### src/rtl/i2c_init_seq.sv
// i2c_init_seq: table-driven I2C init sequencer. start->i2c_start 1 cycle, final ready rise->done 1 cycle.
// Stalls in WAIT while i2c_ready is low. Define I2C_INIT_SEQ_ABORT_EN to end the sequence on the first nack.
module i2c_init_seq #(
  parameter int unsigned               NUM_BYTES  = 2,
  parameter logic [6:0]                I2C_ADDR   = 7'h21,
  parameter logic [8*NUM_BYTES-1:0]    INIT_DATA  = 16'hBBAA,
  parameter int unsigned               GAP_CYCLES = 0
) (
  input  logic       clk,
  input  logic       reset,
  input  logic       start,
  output logic       busy,
  output logic       done,
  output logic       error,
  output logic [7:0] progress,
  output logic [6:0] i2c_addr,
  output logic [7:0] i2c_data,
  output logic       i2c_start,
  input  logic       i2c_ready,
  input  logic       i2c_nack
);

  typedef enum logic [2:0] {
    S_IDLE,
    S_ISSUE,
    S_WAIT,
    S_GAP,
    S_DONE
  } state_t;

  localparam logic [7:0]  LAST_IDX = 8'(NUM_BYTES - 1);
  localparam logic [15:0] GAP_LOAD = 16'(GAP_CYCLES - 1);

  state_t      state, state_nxt;
  logic [7:0]  progress_nxt;
  logic [7:0]  data_nxt;
  logic        start_nxt;
  logic        busy_nxt;
  logic        done_nxt;
  logic        error_nxt;
  logic [15:0] gap_cnt, gap_nxt;
  logic        abort_hit;

  // A shift keeps the table lookup free of index-width mismatches for any NUM_BYTES.
  function automatic logic [7:0] byte_at(input logic [7:0] idx);
    logic [8*NUM_BYTES-1:0] sh;
    sh = INIT_DATA >> {idx, 3'b000};
    return sh[7:0];
  endfunction

`ifdef I2C_INIT_SEQ_ABORT_EN
  assign abort_hit = i2c_nack;
`else
  assign abort_hit = 1'b0;
`endif

  assign i2c_addr = I2C_ADDR;

  always_ff @(posedge clk) begin
    if (reset) begin
      state     <= S_IDLE;
      progress  <= 8'd0;
      i2c_data  <= 8'd0;
      i2c_start <= 1'b0;
      busy      <= 1'b0;
      done      <= 1'b0;
      error     <= 1'b0;
      gap_cnt   <= 16'd0;
    end else begin
      state     <= state_nxt;
      progress  <= progress_nxt;
      i2c_data  <= data_nxt;
      i2c_start <= start_nxt;
      busy      <= busy_nxt;
      done      <= done_nxt;
      error     <= error_nxt;
      gap_cnt   <= gap_nxt;
    end
  end

  // i2c_start/i2c_data are loaded on the transition into ISSUE so the request
  // appears one cycle after the decision, not two.
  always_comb begin
    state_nxt    = state;
    progress_nxt = progress;
    data_nxt     = i2c_data;
    start_nxt    = i2c_start;
    busy_nxt     = busy;
    done_nxt     = done;
    error_nxt    = error;
    gap_nxt      = gap_cnt;

    case (state)
      S_IDLE: begin
        if (start) begin
          state_nxt    = S_ISSUE;
          progress_nxt = 8'd0;
          error_nxt    = 1'b0;
          busy_nxt     = 1'b1;
          data_nxt     = byte_at(8'd0);
          start_nxt    = 1'b1;
        end
      end

      S_ISSUE: begin
        data_nxt  = byte_at(progress);
        start_nxt = 1'b1;
        if (!i2c_ready) begin
          state_nxt = S_WAIT;
          start_nxt = 1'b0;
        end
      end

      S_WAIT: begin
        if (i2c_ready) begin
          error_nxt = error | i2c_nack;
          if (progress == LAST_IDX || abort_hit) begin
            state_nxt = S_DONE;
            busy_nxt  = 1'b0;
            done_nxt  = 1'b1;
          end else begin
            progress_nxt = progress + 8'd1;
            if (GAP_CYCLES == 0) begin
              state_nxt = S_ISSUE;
              start_nxt = 1'b1;
              data_nxt  = byte_at(progress + 8'd1);
            end else begin
              state_nxt = S_GAP;
              gap_nxt   = GAP_LOAD;
            end
          end
        end
      end

      S_GAP: begin
        if (gap_cnt == 16'd0) begin
          state_nxt = S_ISSUE;
          start_nxt = 1'b1;
          data_nxt  = byte_at(progress);
        end else begin
          gap_nxt = gap_cnt - 16'd1;
        end
      end

      S_DONE: begin
        if (!start) begin
          state_nxt = S_IDLE;
          done_nxt  = 1'b0;
        end
      end

      default: state_nxt = S_IDLE;
    endcase
  end

endmodule

### config.mk
export PLATFORM = ihp-sg13g2
export DESIGN_NAME = i2c_init_seq
export DESIGN_NICKNAME = d
export VERILOG_FILES = /design/src/rtl/i2c_init_seq.sv
export SDC_FILE = /design/constraint.sdc
export NUM_CORES = 1
export LEC_CHECK = 0
export ABC_CLOCK_PERIOD_IN_PS = 1200
export BUFFER_PORTS_ARGS = -buffer_cell sg13g2_buf_2
export CORE_UTILIZATION = 50
export CTS_CLUSTER_SIZE = 8
export DETAILED_ROUTE_END_ITERATION = 7
export PLACE_DENSITY = 0.83
export SETUP_SLACK_MARGIN = 0.5
export SYNTH_ARGS = -nofsm -noshare
export SYNTH_HDL_FRONTEND = slang
export SYNTH_SLANG_ARGS = --single-unit
### constraint.sdc
create_clock -name clk -period 1.2 [get_ports clk]
set_input_delay 0.24 -clock clk [delete_from_list [all_inputs] [get_ports clk]]
set_output_delay 0.24 -clock clk [all_outputs]
set_load 0.05 [all_outputs]
==> results.yml, run 1 <==
status:
  status: "complete, no violations"
hold_path:
  min_path_type: "in2reg"
sta:
  finalClockSkew_ns: 0.00856
  setup_viol: 0
  fin_crit_ns: 1.15
  worst_slack_ns: 0.0501
  max_freq_ghz: 0.870
  finalCritPeriodShare_pct: 95.8
  timing.final.max_slew_violations: 0
  hold_viol: 0
  rsz0062_at_grt: "yes"
  worstMarginPinSlew_ns: 0.188
  relSlewSlack_pct: 92.5
  drv_fanout: 0
placed_design:
  preCtsSetupSlack_ns: -0.0319
  place_inst: 286
  place_congestion: 0.471
  port_buffers: 22
  place_hpwl_um: 4590
route:
  route.vias.total: 1895
  antenna_left: 0
  drt_first_pass_iters: 4
  drt-wirelength-per-cell_um: 21.0
  finalWirelength_um: 7240
  remaining_drc_errors: 0
  vias_per_cell: 5.49
  drt_iter0_drc: 109
run:
  cap_violations: 0
setup_path:
  crit_chain: "or4_2, buf_1, nor2_2, a21oi_2, buf_2, or3_1, a21oi_1"
  cp_max_fo: 4
  critPathTopFamily: "simple AND/OR/NAND/NOR gates"
  max_stage_delay_ns: 0.26
  crit_type: "reg2reg"
  path_buf_inv: 2
  end_kind: "register"
  start_kind: "register"
  crit_slowest_cell: "or4_2"
  worstPathRequired_ns: 1.30
  reg2reg_setup_slack_ns: 0.05
  arrival_ns: 1.25
synth:
  ys_top_cells_by_count: "33 x dfrbpq_1, 25 x a21oi_1, 23 x nor2_1"
  ys_dominant_reg_cell: "dfrbpq_1"
  avgSynthCellArea_sq_um: 15.6
  synth_seq_cells: 33
  synth.area.top_cells: "dfrbpq_1 46%, a21oi_1 6.5%, o21ai_1 4.9%"
  yosysMostFrequentCell: "dfrbpq_1"
  synth_cells: 225
  synth_top_cell_area_share_pct: 46.0
  yosysWarnings: 1
  yosysSeqAreaShare_pct: 46.0
  synth_top_cell_by_area: "dfrbpq_1"
  ys_types: 35
  synth_area_sq_um: 3510
finish:
  final_cell_count_no_fill: 345
  synthToLayoutAreaGrowth_pct: 43.1
  multi_input_area_sq_um: 1670
  final_util_pct: 75.8
  insertedDiodeCount: 0
  fill_cells: 271
  ff_latch_area_sq_um: 1650
  drive_gt1_share_pct: 27.5
  finish.net_count: 345
die:
  core_area_sq_um: 6630
  tap_cells: 0
  die_h_um: 119
  initial_utilization_pct: 53.0
  die-area_sq_um: 14100
  io_pins: 32
  dieWidth_um: 119
  core.rowCount: 21
clocking:
  cts_buffer_depth: 2
  clock-sinks: 33
  cts_tree: "built"
  cts_root_buffer: "buf_4"
  numCtsBuffers: 9
  path_clk_slew_ns: 0.04
  clock_latency_ns: 0.23
  postCtsHoldBufs: 0
  htree_levels: 3
global_route:
  antenna_found_initial: 0
  grt_max_degree: 9
  grt_overflow_total: 0
  grt_pass1_vias: 1817
  grt_pass1_wl_um: 11300
  track_usage_pct: 7.16
power_and_ir_drop:
  comb_power_share_pct: 13.2
  p_per_area_nw_per_um2: 484
  pwr-share-clk_pct: 23.4
  leakage_nw: 145
  seq_power_share_pct: 63.4
  p_switching_mw: 0.492
  p_int_mw: 1.94
  netSwitchingFraction_pct: 20.2
  ir_drop_mv: 4.71
[per-stage QoR]
| step | hold slack [ns] | total power, mW | area, sq um | setup TNS (ns) |
|---|---|---|---|---|
| 2_1_floorplan | 0.266 | 1.76 | 3860 | 0 |
| 3_3_place_gp | 0.287 | 1.79 | 3970 | 0 |
| 3_5_place_dp | 0.303 | 1.79 | 3970 | -0.0634 |
| 4_1_cts | 0.185 | 2.43 | 4760 | 0 |
| 5_1_grt | 0.177 | 2.53 | 5030 | -0.0750 |
| 6_report | 0.188 | 2.43 | 5030 | 0 |
[routing by layer]
layer | wire length (um) | vias to the layer above | GRT usage [%]
Metal5 | 0 | - | 0
Metal4 | 256 | 0 | 0
Metal3 | 2810 | 57 | 10.5
Metal2 | 4180 | 845 | 19.3
Metal1 | - | 993 | -
[cell type report]
class	instances	share of cell area (%)
clock buffers	9	2.60
clock inverters	7	0.758
tie cells	42	6.06
repair buffers	86	23.4
flip-flops and latches	33	32.9
inverters	10	1.08
multi-input cells	158	33.2
[flip-flops by register name, summed over array words and instances (netlist names)]
name / count
busy: 1
error: 1
i2c_start: 1
done: 1
state: 3
i2c_data: 2
gap_cnt: 16
progress: 8
[worst register-to-register path: cells and delay by family (launching register included)]
kind	cells	stage delay, ns
AO/OA/AOI/OAI	2	0.16
buffers and inverters	2	0.20
flip-flops	1	0.19
AND/OR/NAND/NOR	3	0.47
[power groups by stage]
stage	registers (mW)	logic [mW]	clock network [mW]
2_1_floorplan	1.57	0.186	0
3_3_place_gp	1.55	0.242	0
3_5_place_dp	1.55	0.244	0
4_1_cts	1.54	0.303	0.588
5_1_grt	1.54	0.347	0.645
6_report	1.54	0.320	0.571
[logic make-up after synthesis]
| logic type | after synthesis | synth area share [%] |
|---|---|---|
| XOR/XNOR | 6 | 2.48 |
| flip-flops | 33 | 46.0 |
| AND/OR/NAND/NOR | 95 | 26.3 |
| other | 2 | 0.413 |
| buffers and inverters | 32 | 7.95 |
| AO/OA/AOI/OAI | 53 | 14.7 |
| multiplexers | 4 | 2.07 |
[final timing paths]
kind                       startpoint                       end  cells after the start
max           gap_cnt[2]$_SDFFE_PP0P_  i2c_data[5]$_SDFFE_PP0P_                      7
min                             reset   gap_cnt[0]$_SDFFE_PP0P_                      2
max reg2reg   gap_cnt[2]$_SDFFE_PP0P_  i2c_data[5]$_SDFFE_PP0P_                      7
min reg2reg  gap_cnt[15]$_SDFFE_PP0P_  gap_cnt[15]$_SDFFE_PP0P_                      2
[what timing repair did]
action,CTS,global route
resized for setup,67,18
setup buffers,28,15
setup endpoints to repair,51,51
pin swaps,26,17
[layout by cell type (no fill, tap or decap), types with 6 or more instances in the layout]
| cell | Yosys | routed |
|---|---|---|
| nand3b_1 | 7 | 7 |
| buf_1 | 17 | 41 |
| inv_1 | 10 | 17 |
| nand3_1 | 10 | 10 |
| a21oi_1 | 25 | 22 |
| tiehi | 1 | 35 |
| buf_8 | 1 | 22 |
| nand2_1 | 15 | 12 |
| o21ai_1 | 19 | 19 |
| tielo | 1 | 7 |
| nand4_1 | 6 | 6 |
| dfrbpq_1 | 33 | 13 |
| dfrbpq_2 | 0 | 20 |
| buf_4 | 1 | 10 |
| buf_2 | 2 | 18 |
| nor2_1 | 23 | 21 |
(Power assumes the default switching activity.)
==> run 2, diff against run 1 <==
--- a/config.mk
+++ b/config.mk
@@ -6,11 +6,11 @@
 export NUM_CORES = 1
 export LEC_CHECK = 0
 export ABC_CLOCK_PERIOD_IN_PS = 1200
-export BUFFER_PORTS_ARGS = -buffer_cell sg13g2_buf_2
 export CORE_UTILIZATION = 50
 export CTS_CLUSTER_SIZE = 8
 export DETAILED_ROUTE_END_ITERATION = 7
-export PLACE_DENSITY = 0.83
+export DONT_BUFFER_PORTS = 1
+export PLACE_DENSITY = 0.78
 export SETUP_SLACK_MARGIN = 0.5
 export SYNTH_ARGS = -nofsm -noshare
 export SYNTH_HDL_FRONTEND = slang
==> run 2 against run 1 <==
Net effect:
- the flow now finishes with violations (setup timing)
- non-clock buffer count down 6
- die area unchanged
- total power down 1.1%
- register-to-register slack worse by 0.08 ns
- first-iteration DRC count rose by 47%
- critical path type unchanged
==> results.yml, run 2 (synthesis gave the netlist of run 1 again) <==
finish:
  largest_register_ffs: 16
  finish.net_count: 339
  fill_cells: 241
  multi_input_area_sq_um: 1710
  final_util_pct: 76.0
  insertedDiodeCount: 0
  reg.largest.list: "gap_cnt x16, progress x8, state x3"
  drive_gt1_share_pct: 31.0
  final_cell_count_no_fill: 339
  ff_latch_area_sq_um: 1660
  layout_common_cells: "41 x buf_1, 35 x tiehi, 25 x dfrbpq_2"
  synthToLayoutAreaGrowth_pct: 43.4
  layout_commonest_cell: "buf_1"
  largest_register: "gap_cnt"
sta:
  worstMarginPinSlew_ns: 0.423
  worst_slack_ns: -0.0289
  finalClockSkew_ns: 0.00782
  relSlewSlack_pct: 83.1
  finalCritPeriodShare_pct: 102
  tns_ns: -0.0492
  max_freq_ghz: 0.814
  timing.final.max_slew_violations: 0
  rsz0062_at_grt: "yes"
  drv_fanout: 0
  setup_viol: 3
  hold_viol: 0
  fin_crit_ns: 1.23
setup_path:
  start_kind: "register"
  reg2reg_setup_slack_ns: -0.03
  worstPathRequired_ns: 1.29
  r2r_cells: 7
  r2r_end: "i2c_data[5]$_SDFFE_PP0P_"
  arrival_ns: 1.32
  end_kind: "register"
  cp_max_fo: 4
  crit_type: "reg2reg"
  reg2reg_from: "gap_cnt[3]$_SDFFE_PP0P_"
route:
  vias_per_cell: 6.30
  routed.top_layer: "Metal4"
  antenna_left: 0
  drt_first_pass_iters: 4
  finalWirelength_um: 8610
  route.vias.total: 2136
  dr_wl_metal4_um: 812
  drt_iter0_drc: 160
  detailroute.wirelength.metal3_um: 3330
  wl_metal2_um: 4470
  drt-wirelength-per-cell_um: 25.4
  remaining_drc_errors: 0
power_and_ir_drop:
  leakage_nw: 153
  p_per_area_nw_per_um2: 478
  ir_drop_mv: 3.66
  power_mw: 2.41
clocking:
  cts_buffer_depth: 2
  path_clk_slew_ns: 0.05
  clock_latency_ns: 0.22
  postCtsHoldBufs: 0
  cts_root_buffer: "buf_4"
  cts_tree: "built"
  clock-sinks: 33
  numCtsBuffers: 9
  htree_levels: 3
placed_design:
  preCtsSetupSlack_ns: -0.0109
  place_congestion: 0.466
  place_hpwl_um: 4210
  place_inst: 267
  port_buffers: 0
die:
  tap_cells: 0
  core_area_sq_um: 6630
  initial_utilization_pct: 53.0
  die-area_sq_um: 14100
  dieWidth_um: 119
  io_pins: 32
  core.rowCount: 21
  die_h_um: 119
global_route:
  antenna_found_initial: 0
  grt_pass1_vias: 1896
  grt_overflow_total: 0
  grt_pass1_wl_um: 11700
  grt_max_degree: 32
  track_usage_pct: 7.26
hold_path:
  hp-start: "reset"
  min_path_type: "in2reg"
  hold-path-cell-count: 1
  hold_end: "done$_SDFFE_PP0P_"
run:
  cap_violations: 0
status:
  violations: "setup timing"
  status: "finished with violations"
run 2: cell types whose count changed in the layout (fill, tap and decap cells not counted), sizes merged:
cell  change
buf       -6
run 2: routing by layer:
| metal | global-route usage, % | vias up |
|---|---|---|
| Metal3 | 10.2 | 136 |
| Metal1 | - | 984 |
| Metal5 | 0 | - |
| Metal4 | 0 | 0 |
| Metal2 | 20.1 | 1016 |
run 2: timing repair:
item,CTS,global route
gates resized for setup,70,36
pin swaps,26,21
endpoints found under the setup margin,51,51
setup buffers,38,18
run 2: worst max path at each step:
stage | depth (start not counted) | slack [ns] | startpoint | end
final | 7 | -0.03 | gap_cnt[3]$_SDFFE_PP0P_ | i2c_data[5]$_SDFFE_PP0P_
after global routing | 8 | -0.08 | gap_cnt[1]$_SDFFE_PP0P_ | i2c_data[4]$_SDFFE_PP0P_
after CTS | 6 | 0.10 | gap_cnt[0]$_SDFFE_PP0P_ | gap_cnt[12]$_SDFFE_PP0P_
after detailed placement | 5 | -0.01 | gap_cnt[3]$_SDFFE_PP0P_ | gap_cnt[8]$_SDFFE_PP0P_
after global placement | 6 | 0.04 | gap_cnt[3]$_SDFFE_PP0P_ | gap_cnt[9]$_SDFFE_PP0P_
after floorplan | 5 | 0.07 | gap_cnt[3]$_SDFFE_PP0P_ | gap_cnt[14]$_SDFFE_PP0P_
run 2: area by class of cell:
cell class	instances	area share [%]
multi-input combinational	158	34.0
timing repair buffer	80	22.5
sequential	33	33.0
tie	42	6.05
clock inverter	7	0.756
inverter	10	1.08
clock buffer	9	2.59
run 2: worst max-delay path, cell delays in order, from the launching register on:
cell      delay [ns]
dfrbpq_2        0.18
or4_2           0.26
buf_1           0.09
nor2_2          0.10
a21oi_2         0.12
buf_2           0.11
or3_1           0.15
a21oi_1         0.08
run 2: report_power, final:
part	total (mW)	internal (mW)	switching, mW
Clock	0.586	0.292	0.293
Combinational	0.236	0.0867	0.149
Sequential	1.59	1.52	0.0617
Total	2.41	1.90	0.504
run 2: through the flow:
step | hold slack [ns] | cell area [sq um]
finish | 0.0659 | 5040
global placement | 0.282 | 3790
global route | 0.0629 | 5040
floorplan | 0.266 | 3860
CTS | 0.0697 | 4670
detailed placement | 0.284 | 3790
==> run 3, diff against run 2 <==
--- a/config.mk
+++ b/config.mk
@@ -6,11 +6,14 @@
 export NUM_CORES = 1
 export LEC_CHECK = 0
 export ABC_CLOCK_PERIOD_IN_PS = 1200
-export CORE_UTILIZATION = 50
+export CELL_PAD_IN_SITES_DETAIL_PLACEMENT = 0
+export CELL_PAD_IN_SITES_GLOBAL_PLACEMENT = 1
+export CORE_ASPECT_RATIO = 0.5
+export CORE_UTILIZATION = 44
 export CTS_CLUSTER_SIZE = 8
 export DETAILED_ROUTE_END_ITERATION = 7
 export DONT_BUFFER_PORTS = 1
-export PLACE_DENSITY = 0.78
+export PLACE_DENSITY = 0.85
 export SETUP_SLACK_MARGIN = 0.5
 export SYNTH_ARGS = -nofsm -noshare
 export SYNTH_HDL_FRONTEND = slang
==> run 3 against run 2 <==
Net effect:
- the run now ends clean
- wire length is 25% lower
- count of clock-buffer cells in the layout unchanged
- sequential cell count did not move
- hold slack improved by 0.0010 ns
- sequential power barely moved
- clock power shrank 3.6%
- largest power group unchanged
- highest routed layer unchanged
==> results.yml, run 3 (synthesis gave the netlist of run 1 again) <==
status:
  status: "complete, no violations"
placed_design:
  preCtsSetupSlack_ns: 0.0217
  place_area_sq_um: 3840
  port_buffers: 0
  place_congestion: 0.519
  place_hpwl_um: 4430
  place_inst: 271
finish:
  largest_register_ffs: 16
  final_area_sq_um: 4630
  fill_cells: 391
  finish.net_count: 325
  largest_register: "gap_cnt"
  final_cell_count_no_fill: 325
  synthToLayoutAreaGrowth_pct: 31.9
  multi_input_area_sq_um: 1680
  insertedDiodeCount: 0
  ff_latch_area_sq_um: 1650
  drive_gt1_share_pct: 24.9
  layout_commonest_cell: "buf_1"
  reg.largest.list: "gap_cnt x16, progress x8, state x3"
  final_util_pct: 60.9
  layout_common_cells: "39 x buf_1, 35 x tiehi, 21 x a21oi_1"
setup_path:
  arrival_ns: 1.28
  end_kind: "register"
  crit_type: "reg2reg"
  start_kind: "register"
  max_stage_delay_ns: 0.27
  critPathTopFamily: "simple AND/OR/NAND/NOR gates"
  worstPathRequired_ns: 1.30
  worst-path-stages: 7
  r2r_cells: 7
  reg2reg_from: "gap_cnt[0]$_SDFFE_PP0P_"
  cpMostUsedCell: "a21oi_2"
  r2r_end: "i2c_data[4]$_SDFFE_PP0P_"
  crit_slowest_cell: "or4_2"
  path_buf_inv: 2
  reg2reg_setup_slack_ns: 0.02
  crit_path_start: "gap_cnt[0]$_SDFFE_PP0P_"
  cp_max_fo: 5
  crit_chain: "or4_2, buf_2, nor2_2, a21oi_2, buf_1, or4_1, a21oi_2"
  critPathCapture: "i2c_data[4]$_SDFFE_PP0P_"
sta:
  worst_slack_ns: 0.0229
  rsz0062_at_grt: "yes"
  hold_slack_ns: 0.0669
  worstMarginPinSlew_ns: 0.263
  hold_viol: 0
  drv_fanout: 0
  finalClockSkew_ns: 0.00424
  fin_crit_ns: 1.18
  max_freq_ghz: 0.850
  relSlewSlack_pct: 89.5
  tns_ns: 0
  setup_viol: 0
  finalCritPeriodShare_pct: 98.1
  timing.final.max_slew_violations: 0
die:
  dieWidth_um: 161
  io_pins: 32
  core.rowCount: 16
  initial_utilization_pct: 46.2
  die-area_sq_um: 15800
  die_h_um: 98.2
  tap_cells: 0
  core_area_sq_um: 7610
power_and_ir_drop:
  ir_drop_mv: 6.19
  comb_power_share_pct: 9.3
  p_switching_mw: 0.459
  p_per_area_nw_per_um2: 509
  seq_power_share_pct: 66.7
  pwr-share-clk_pct: 24.0
  netSwitchingFraction_pct: 19.5
  leakage_nw: 217
  power_mw: 2.36
  p_int_mw: 1.90
global_route:
  grt_pass1_wl_um: 9970
  grt_overflow_total: 0
  antenna_found_initial: 0
  grt_max_degree: 32
  track_usage_pct: 5.58
  grt_pass1_vias: 1706
route:
  routed.top_layer: "Metal4"
  drt_iter0_drc: 151
  vias_per_cell: 5.49
  finalWirelength_um: 6470
  dr_wl_metal4_um: 273
  remaining_drc_errors: 0
  wl_metal2_um: 3550
  drt_first_pass_iters: 5
  detailroute.wirelength.metal3_um: 2640
  drt-wirelength-per-cell_um: 19.9
  route.vias.total: 1785
  antenna_left: 0
hold_path:
  min_path_type: "in2reg"
clocking:
  clock-sinks: 33
  path_clk_slew_ns: 0.04
  numCtsBuffers: 9
  cts_buffer_depth: 2
  clock_latency_ns: 0.22
  htree_levels: 3
  cts_tree: "built"
  cts_root_buffer: "buf_4"
run:
  cap_violations: 0
==> run 3: cell count changes in the layout (fill, tap and decap cells not counted), sizes merged <==
| cell | change |
|---|---|
| buf | -14 |
==> run 3: layout make-up <==
cell class / instances / share of cell area, %
clock buffer: 9 / 2.82
clock inverter: 7 / 0.823
inverter: 10 / 1.18
tie: 42 / 6.58
timing repair buffer: 66 / 16.6
sequential: 33 / 35.6
multi-input combinational: 158 / 36.3
==> run 3: power groups by stage <==
| stage | clock (mW) | combinational, mW | sequential (mW) |
|---|---|---|---|
| 2_1_floorplan | 0 | 0.186 | 1.57 |
| 3_3_place_gp | 0 | 0.178 | 1.59 |
| 3_5_place_dp | 0 | 0.178 | 1.59 |
| 4_1_cts | 0.588 | 0.199 | 1.57 |
| 5_1_grt | 0.637 | 0.239 | 1.57 |
| 6_report | 0.565 | 0.219 | 1.57 |
==> run 3: per-layer routing <==
metal | up-vias | global-route usage, %
Metal5 | - | 0
Metal4 | 0 | 0
Metal3 | 53 | 8.16
Metal2 | 778 | 15.2
Metal1 | 954 | -
==> run 3: repair_timing <==
action                     in CTS  in global routing
setup buffers                  20                 18
hold buffers                    0                  0
setup endpoints to repair      51                 51
pin swaps                      23                 20
resized for setup              51                 17
==> run 3: worst min path at each step <==
stage	start	cells after the start	endpoint	slack, ns
after floorplan	gap_cnt[15]$_SDFFE_PP0P_	2	gap_cnt[15]$_SDFFE_PP0P_	0.27
after global placement	gap_cnt[15]$_SDFFE_PP0P_	2	gap_cnt[15]$_SDFFE_PP0P_	0.28
after detailed placement	gap_cnt[15]$_SDFFE_PP0P_	2	gap_cnt[15]$_SDFFE_PP0P_	0.29
after CTS	reset	1	gap_cnt[4]$_SDFFE_PP0P_	0.06
after global routing	reset	1	i2c_data[4]$_SDFFE_PP0P_	0.06
final	reset	1	i2c_data[4]$_SDFFE_PP0P_	0.07
